[config.mk]
export PLATFORM = asap7
export DESIGN_NAME = ula_multiciclo
export DESIGN_NICKNAME = d
export VERILOG_FILES = /design/src/rtl/ula_multiciclo.sv
export SDC_FILE = /design/constraint.sdc
export NUM_CORES = 2
export LEC_CHECK = 0
export ABC_AREA = 1
export BUFFER_PORTS_ARGS = -buffer_cell BUFx2_ASAP7_75t_R
export CAP_MARGIN = 15
export CORE_MARGIN = 1.5
export CORE_UTILIZATION = 60
export CORNER = WC
export CTS_CLUSTER_DIAMETER = 8
export CTS_CLUSTER_SIZE = 24
export DETAILED_ROUTE_END_ITERATION = 6
export GPL_TIMING_DRIVEN = 0
export MAX_ROUTING_LAYER = M5
export PLACE_DENSITY_LB_ADDON = 0.08
export SLEW_MARGIN = 40
export SYNTH_ARGS = -nofsm -noshare
export SYNTH_HDL_FRONTEND = slang
export SYNTH_SLANG_ARGS = --single-unit
[constraint.sdc]
# times in ps, capacitances in fF
create_clock -name clk -period 1670 [get_ports clk]
set_input_delay 250.5 -clock clk [delete_from_list [all_inputs] [get_ports clk]]
set_output_delay 250.5 -clock clk [all_outputs]
set_load 5 [all_outputs]
[src/rtl/ula_multiciclo.sv]
// Multi-cycle ALU: single-cycle arithmetic/logic/compare ops plus iterative shift-add multiply.
// Define ULA_DIV_EN to build the iterative restoring divider for DIVU/REMU.
module ula_multiciclo #(
  parameter int WIDTH = 64
) (
  input  logic             clk,
  input  logic             rst,
  input  logic             in_valid,
  output logic             in_ready,
  input  logic [3:0]       operation,
  input  logic [WIDTH-1:0] operand1,
  input  logic [WIDTH-1:0] operand2,
  output logic             out_valid,
  input  logic             out_ready,
  output logic [WIDTH-1:0] result,
  output logic [3:0]       flag,
  output logic             err
);

  localparam int SHW = $clog2(WIDTH);
  localparam int CW  = SHW + 1;

  localparam logic [3:0] OP_ADD   = 4'd0;
  localparam logic [3:0] OP_SUB   = 4'd1;
  localparam logic [3:0] OP_AND   = 4'd2;
  localparam logic [3:0] OP_OR    = 4'd3;
  localparam logic [3:0] OP_XOR   = 4'd4;
  localparam logic [3:0] OP_SLL   = 4'd5;
  localparam logic [3:0] OP_SRL   = 4'd6;
  localparam logic [3:0] OP_SRA   = 4'd7;
  localparam logic [3:0] OP_SLT   = 4'd8;
  localparam logic [3:0] OP_SLTU  = 4'd9;
  localparam logic [3:0] OP_MUL   = 4'd10;
  localparam logic [3:0] OP_MULHU = 4'd11;
`ifdef ULA_DIV_EN
  localparam logic [3:0] OP_DIVU  = 4'd12;
  localparam logic [3:0] OP_REMU  = 4'd13;
`endif

  typedef enum logic [1:0] {
    IDLE = 2'd0,
    MUL  = 2'd1,
`ifdef ULA_DIV_EN
    DIV  = 2'd2,
`endif
    DONE = 2'd3
  } state_t;

  state_t           state;
  logic [CW-1:0]    cnt;
  logic [3:0]       op_q;
  logic [WIDTH-1:0] acc_hi;
  logic [WIDTH-1:0] acc_lo;
  logic [WIDTH-1:0] mcand;

  logic             accept;
  logic             is_mul;
  logic             is_div;
  logic [SHW-1:0]   shamt;
  logic [WIDTH:0]   sum_ext;
  logic [WIDTH:0]   dif_ext;
  logic [WIDTH-1:0] alu_res;
  logic             alu_c;
  logic             alu_v;
  logic             alu_err;

  logic [WIDTH:0]     mul_sum;
  logic [2*WIDTH-1:0] mul_next;
  logic [WIDTH-1:0]   mul_res;

  function automatic logic [3:0] mk_flag(input logic [WIDTH-1:0] r, input logic c, input logic v);
    return {v, c, r[WIDTH-1], (r == '0)};
  endfunction

  assign in_ready  = (state == IDLE) | ((state == DONE) & out_ready);
  assign accept    = in_valid & in_ready;
  assign out_valid = (state == DONE);
  assign shamt     = operand2[SHW-1:0];
  assign is_mul    = (operation == OP_MUL) | (operation == OP_MULHU);
`ifdef ULA_DIV_EN
  assign is_div    = (operation == OP_DIVU) | (operation == OP_REMU);
`else
  assign is_div    = 1'b0;
`endif

  always_comb begin
    sum_ext = {1'b0, operand1} + {1'b0, operand2};
    dif_ext = {1'b0, operand1} - {1'b0, operand2};
    alu_res = '0;
    alu_c   = 1'b0;
    alu_v   = 1'b0;
    alu_err = 1'b0;
    case (operation)
      OP_ADD: begin
        alu_res = sum_ext[WIDTH-1:0];
        alu_c   = sum_ext[WIDTH];
        alu_v   = (operand1[WIDTH-1] == operand2[WIDTH-1]) && (alu_res[WIDTH-1] != operand1[WIDTH-1]);
      end
      OP_SUB: begin
        alu_res = dif_ext[WIDTH-1:0];
        alu_c   = ~dif_ext[WIDTH];
        alu_v   = (operand1[WIDTH-1] != operand2[WIDTH-1]) && (alu_res[WIDTH-1] != operand1[WIDTH-1]);
      end
      OP_AND:  alu_res = operand1 & operand2;
      OP_OR:   alu_res = operand1 | operand2;
      OP_XOR:  alu_res = operand1 ^ operand2;
      OP_SLL:  alu_res = operand1 << shamt;
      OP_SRL:  alu_res = operand1 >> shamt;
      OP_SRA:  alu_res = $unsigned($signed(operand1) >>> shamt);
      OP_SLT:  alu_res = {{(WIDTH-1){1'b0}}, ($signed(operand1) < $signed(operand2))};
      OP_SLTU: alu_res = {{(WIDTH-1){1'b0}}, (operand1 < operand2)};
      // Reserved opcodes (and divide opcodes when no divider is built) land here.
      default: alu_err = 1'b1;
    endcase
  end

  // Multiplier: acc_hi:acc_lo holds partial product over the remaining multiplier bits.
  always_comb begin
    mul_sum  = {1'b0, acc_hi} + (acc_lo[0] ? {1'b0, mcand} : '0);
    mul_next = {mul_sum, acc_lo[WIDTH-1:1]};
    mul_res  = (op_q == OP_MULHU) ? mul_next[2*WIDTH-1:WIDTH] : mul_next[WIDTH-1:0];
  end

`ifdef ULA_DIV_EN
  // Divider: acc_hi is the partial remainder, acc_lo shifts dividend out and quotient in.
  logic [WIDTH:0]   div_shift;
  logic             div_ok;
  logic [WIDTH-1:0] div_rem;
  logic [WIDTH-1:0] div_quo;

  always_comb begin
    div_shift = {acc_hi, acc_lo[WIDTH-1]};
    div_ok    = (div_shift >= {1'b0, mcand});
    div_rem   = div_ok ? (div_shift[WIDTH-1:0] - mcand) : div_shift[WIDTH-1:0];
    div_quo   = {acc_lo[WIDTH-2:0], div_ok};
  end
`endif

  always_ff @(posedge clk or posedge rst) begin
    if (rst) begin
      state  <= IDLE;
      cnt    <= '0;
      op_q   <= '0;
      acc_hi <= '0;
      acc_lo <= '0;
      mcand  <= '0;
      result <= '0;
      flag   <= '0;
      err    <= 1'b0;
    end else if (accept) begin
      op_q <= operation;
      if (is_mul) begin
        state  <= MUL;
        cnt    <= CW'(WIDTH);
        acc_hi <= '0;
        acc_lo <= operand2;
        mcand  <= operand1;
`ifdef ULA_DIV_EN
      end else if (is_div) begin
        state  <= DIV;
        cnt    <= CW'(WIDTH);
        acc_hi <= '0;
        acc_lo <= operand1;
        mcand  <= operand2;
`endif
      end else begin
        state  <= DONE;
        result <= alu_res;
        flag   <= mk_flag(alu_res, alu_c, alu_v);
        err    <= alu_err;
      end
    end else begin
      case (state)
        MUL: begin
          acc_hi <= mul_next[2*WIDTH-1:WIDTH];
          acc_lo <= mul_next[WIDTH-1:0];
          cnt    <= cnt - CW'(1);
          if (cnt == CW'(1)) begin
            state  <= DONE;
            result <= mul_res;
            flag   <= mk_flag(mul_res, 1'b0, 1'b0);
            err    <= 1'b0;
          end
        end
`ifdef ULA_DIV_EN
        DIV: begin
          acc_hi <= div_rem;
          acc_lo <= div_quo;
          cnt    <= cnt - CW'(1);
          if (cnt == CW'(1)) begin
            state  <= DONE;
            result <= (op_q == OP_REMU) ? div_rem : div_quo;
            flag   <= mk_flag((op_q == OP_REMU) ? div_rem : div_quo, 1'b0, 1'b0);
            err    <= 1'b0;
          end
        end
`endif
        DONE: if (out_ready) state <= IDLE;
        default: ;
      endcase
    end
  end

endmodule

Yosys cells after proc, flatten, opt, wreduce, memory -nomap -nowiden
Cells that the tools add are included.
Word-level totals
  flip-flop bits (word level): 274
  output and inout bits: 71
  input bits: 136
Operators by class
  reduce and logical (&&, ||, !) cells: 14
  shifts and indexed selects: 3
  $lt $le $gt $ge: 2
  eq/ne operators: 23
  bitwise operators: 8
  muxes and demuxes: 32
  add/sub/neg operators: 4
Operators by type and width (count)
  $mux 64: 12
  $pmux 64 s10: 1
  $add 64x64->65: 2
  $logic_not 64->1: 2
  $lt 64x64->1: 2
  $sub 64x64->65: 1
  $and 64x64->64: 1
  $or 64x64->64: 1
  $shl 64x6->64: 1
  $shr 64x6->64: 1
  $sshr 64x6->64: 1
  $xor 64x64->64: 1
  $mux 7: 3
  $eq 4x4->1 const B: 5
  $eq 4x3->1 const B: 4
  $mux 4: 4
  $reduce_or 10->1: 1
  $eq 4x2->1 const B: 2
  $mux 2: 4
  $eq 7x1->1 const B: 1
  $sub 7x1->7 const B: 1
  $reduce_and 3->1: 2
  $mux 1: 5
  $eq 4x1->1 const B: 1
  19 further kinds: 27

Logic depth before layout (Yosys ltp)
  word-level depth: 7
  mapped depth: 28

Least setup slack after synthesis
No wires, ideal clock.
  path type: input to register
  start point: input port operand2[0]
  end point: register flag[0]
  slack: 607.9 ps
  data required time: 1634.1 ps
  path buffers: 3
  arrival time: 1026.2 ps
  stages: 27
  cell sequence: BUFx2 > BUFx3 > BUFx2 > NAND2x1 > OAI21x1 > NOR2x1 > NOR2x1 > NOR2x1 > OAI21x1 > AOI21x1 > NOR2x1 > NOR2x1 > NOR2x1 > OA21x2 > FAx1 > AO21x1 > AO221x1 > AO21x1 > NOR2x1 > OAI21x1 > NOR2x1 > NAND2x1 > NOR3x1 > NAND3x1 > NOR2x1 > OAI21x1 > NAND2x2
On the way
  word-level cells in the longest chain between the ends: 5
  elaborated cells on any way between the ends: 14
Ends and longest elaborated chain
  from (decl): line 12  | input logic [WIDTH-1:0] operand2,
  $sub 64x64->65, or another cell as far along: line 88  | dif_ext = {1'b0, operand1} - {1'b0, operand2};
  $pmux 64 s10 (*): line 93  | case (operation)
  $logic_not 64->1 (*): line 72  | return {v, c, r[WIDTH-1], (r == '0)};
  $mux 4 (*): line 152  | if (is_mul) begin
  $mux 4 (*): line 150  | end else if (accept) begin
  to (signal assigned): line 169  | flag <= mk_flag(alu_res, alu_c, alu_v);
  to (signal assigned): line 181  | flag <= mk_flag(mul_res, 1'b0, 1'b0);
  to (decl): line 16  | output logic [3:0] flag,
Every way passes the cells marked *; elsewhere a longest branch is shown, timed or not. The select of a mux whose other input is x is not followed.
A chain may end at the register's enable or synchronous reset.

Worst setup path after layout
Ends and elaborated chain as after synthesis.

==> metrics.md <==
| Metric | Value |
|---|---|
| Status | `finished, final reports clean` |
| Width of the die | `39.11 um` |
| Largest cells by area after synthesis | `OAI21x1 14%, DFFASRHQNx1 13%, AOI21x1 13%` |
| Final Wtd Congestion | `0.9520` |
| Final Instance Count excl. Fillers | `8152` |
| P_leak | `around 8600 nW` |
| Tmin final | `1299 ps` |
| Post-DP HPWL | `just under 30000 um` |
| Cts bufs inserted | `16` |
| IO Pins | `207` |
| Area share of the largest cell type after synthesis | `around 14%` |
| Gr ovfl total | `0` |
| Crit path capture type | `flip-flop` |
| RSZ-0062 raised after global routing | `no` |
| First-pass GRT wire length | `44460 um` |
| Worst hold start | `acc_hi[43]$_DFFE_PP0P_` |
| Final Hold Viols | `0` |
| Pwr Density | `around 1800 nW/um^2` |
| Number of global-route vias before repair | `62210` |
| Synth cell count leaders | `1066 x NOR2x1, 1033 x NAND2x1, 951 x OAI21x1, 916 x INVx1, 871 x AOI21x1` |
| Cell taking the most area after synthesis | `OAI21x1` |
| Cell count after synthesis | `7379` |
| Worst setup startpoint | `operand2[0]` |
| WL/cell | `slightly above 4 um` |
| CTS resizes | `0` |
| Main combinational cell family by area after synthesis | `compound AO/OA/AOI/OAI gates` |
| Port buffer count | `128` |
| Die area | `1529 um^2` |
| Max clock buf depth | `3` |
| Max-Cap Viols | `0` |
| Area growth from synthesis to layout | `5.271%` |
| Final period util | `77.78%` |
| N_diodes | `0` |
| Final setup fails | `0` |
| CTS tree | `built` |
| Vias post-DR | `73820` |
| Final worst slack | `around 370 ps` |
| Num rows | `133` |
| DRC Markers | `0` |
| Fraction of the mapped netlist area in simple logic gates | `33.93%` |
| Vias per std cell | `9.055` |
| Fin util | `63.57%` |
| DRT antenna net count | `0` |
| H-tree depth | `1` |
| Clock Skew | `13.97 ps` |
| Top-count cell post-synth | `NOR2x1` |
| Main synth FF type | `DFFASRHQNx1` |
| Register bit total from synthesis | `273` |
| Post-Syn Area | `782.2 um^2` |
| Clock Pin Slew Worst Setup and Hold Paths | `23 ps` |
| R2r startpoint | `acc_lo[0]$_DFFE_PP0P_` |
| Crit path kind | `in2reg` |
| Dpl cells | `8131` |
| Setup TNS | `0 ps` |
| Core footprint | `~1300 um^2` |
| Post-CTS setup buffers | `0` |
| CP startpoint kind | `primary input` |
| Post-layout nets | `7955` |
| Total wire length | `33490 um` |
| Drt pass-1 iters | `5` |
| Global router's overall resource usage | `between 30% and 40%` |
| CTS sink cnt | `roughly 270` |
| Pin slew with the least headroom to its limit | `slightly below 200 ps` |
| Largest net degree at the start of global routing | `25` |
| Min-delay worst type | `reg2reg` |
| Syn Area/Cell | `around 0.11 um^2` |
| Post-synthesis adder-cell area fraction | `0.5480%` |
| Ratio of cells with drive above 1 in the final layout | `between 10% and 20%` |
| Fmax | `769.8 MHz` |
| Xor and xnor area share after synthesis | `about 3.8%` |
| Max VDD drop | `1058 uV` |
| Post-synthesis compound-gate area fraction | `38.71%` |
| Distinct cells, synth | `47` |
| CTS hold repair buffers | `0` |
| Skew-Pair Late Insertion Delay | `roughly 130 ps` |
| Crit path arrival time | `1388 ps` |
| Setup WS pre-CTS | `about 310 ps` |
| Hold slack final | `about 94 ps` |
| Ys Warns | `1` |
| Max-slew headroom | `39.60%` |
| Effective utilization at floorplan | `60.39%` |
| CP Max Fanout | `10` |
| Sequential share of the synthesized area | `13.23%` |
| WP data required | `between 1500 and 2000 ps` |
| Fraction of registers with async set/reset | `100.0%` |
| Root buf cell | `BUFx8` |
| Die height | `a little under 40 um` |
| 1st-iter DRT viols | `1419` |
| Max-slew violations | `0` |
-- through the flow --
step	total power (W)	cell area, um^2
after floorplan	0.001168	794.1
after global placement	0.001359	813.1
after detailed placement	0.001367	817.2
after CTS	0.001477	823.4
after global routing	0.001532	823.4
final	0.001503	823.4
-- final timing paths --
| kind | endpoint | slack [ps] | cells past startpoint |
|---|---|---|---|
| min in group asynchronous | acc_hi[45]$_DFFE_PP0P_ | 138 | 2 |
| max in group asynchronous | op_q[2]$_DFFE_PP0P_ | 1218 | 8 |
| worst max-delay path | flag[0]$_DFFE_PP0P_ | 371 | 27 |
| worst max register to register | flag[0]$_DFFE_PP0P_ | 681 | 24 |
| worst min-delay path | acc_hi[43]$_DFFE_PP0P_ | 94 | 1 |
| worst min register to register | acc_hi[43]$_DFFE_PP0P_ | 94 | 1 |
-- registers in the layout (all words and copies together), names as in the netlist --
| name | count |
|---|---|
| mcand | 64 |
| cnt | 7 |
| result | 63 |
| acc_lo | 64 |
| flag | 4 |
| op_q | 4 |
| acc_hi | 64 |
| err | 1 |
| state | 2 |
-- final cells by class --
class | instances | area [um^2]
buffer | 423 | 35.52
clock buffer | 19 | 5.424
clock inverter | 2 | 0.7873
fill | 8154 | 471.9
inverter | 937 | 41.35
multi-input combinational | 5745 | 601.9
sequential | 273 | 103.5
tap | 333 | 9.710
tie | 273 | 11.94
timing repair buffer | 147 | 13.36
-- critical path, cell delays in order --
cell	delay [ps]
BUFx2	31
BUFx3	53
BUFx2	82
NAND2x1	48
OAI21x1	27
NOR2x1	31
NOR2x1	33
NOR2x1	25
OAI21x1	33
AOI21x1	43
NOR2x1	45
NOR2x1	36
NOR2x1	32
OA21x2	52
FAx1	135
AO21x1	42
AO221x1	57
AO21x1	51
NOR2x1	29
OAI21x1	39
NOR2x1	28
NAND2x1	26
NOR3x1	41
NAND3x1	23
NOR2x1	27
OAI21x1	28
NAND2x2	19
-- layer usage --
layer | routed length [um] | vias to the layer above | GRT usage (%)
M1 | - | 24760 | -
M2 | 8925 | 39730 | 47.18
M3 | 16390 | 7758 | 53.82
M4 | 4686 | 1569 | 7.077
M5 | 3485 | 0 | 15.19
M6 | 0 | 0 | -
M7 | 0 | - | -
-- kinds of logic after synthesis --
group,Yosys count
AOI/OAI and AO/OA,2704
xor gates and xnor gates,183
adders and majority gates,31
buffers and inverters,1360
DFF,273
other,1
and+or+nand+nor,2827
-- cell usage in the layout (no fill, tap or decap), types with 6 or more instances in the layout --
cell type / Yosys / routed
AO32x1: 73 / 73
AND3x1: 74 / 74
OA211x2: 10 / 10
BUFx5: 10 / 10
BUFx12f: 15 / 24
NOR2x1: 1066 / 1066
AOI211x1: 13 / 13
INVx2: 21 / 22
BUFx2: 350 / 478
INVx1: 916 / 914
BUFx3: 30 / 34
BUFx4: 8 / 8
OA22x2: 11 / 11
OA21x2: 186 / 186
AND4x1: 9 / 9
XNOR2x2: 45 / 45
NOR2x2: 30 / 30
AO22x1: 8 / 8
DFFASRHQNx1: 273 / 273
AOI22x1: 19 / 19
OR2x2: 24 / 24
NAND3x1: 104 / 104
TIEHIx1: 1 / 273
OAI21x1: 951 / 951
NAND2x1: 1033 / 1033
AO21x1: 488 / 488
XOR2x2: 136 / 136
NAND2x2: 41 / 41
BUFx8: 4 / 7
AND2x2: 325 / 325
OR3x1: 39 / 39
AO221x1: 47 / 47
NOR3x1: 65 / 65
BUFx16f: 0 / 16
MAJx2: 28 / 28
AOI221x1: 7 / 7
BUFx4f: 4 / 6
AOI21x1: 871 / 871
OAI22x1: 20 / 20
-- power by group --
group / switching, W / leakage, nW / internal (W)
registers: 0.0000727 / 605 / 0.000241
clock network: 0.0000548 / 126 / 0.0000552
logic: 0.000678 / 7860 / 0.000393
(Power assumes the default switching activity.)
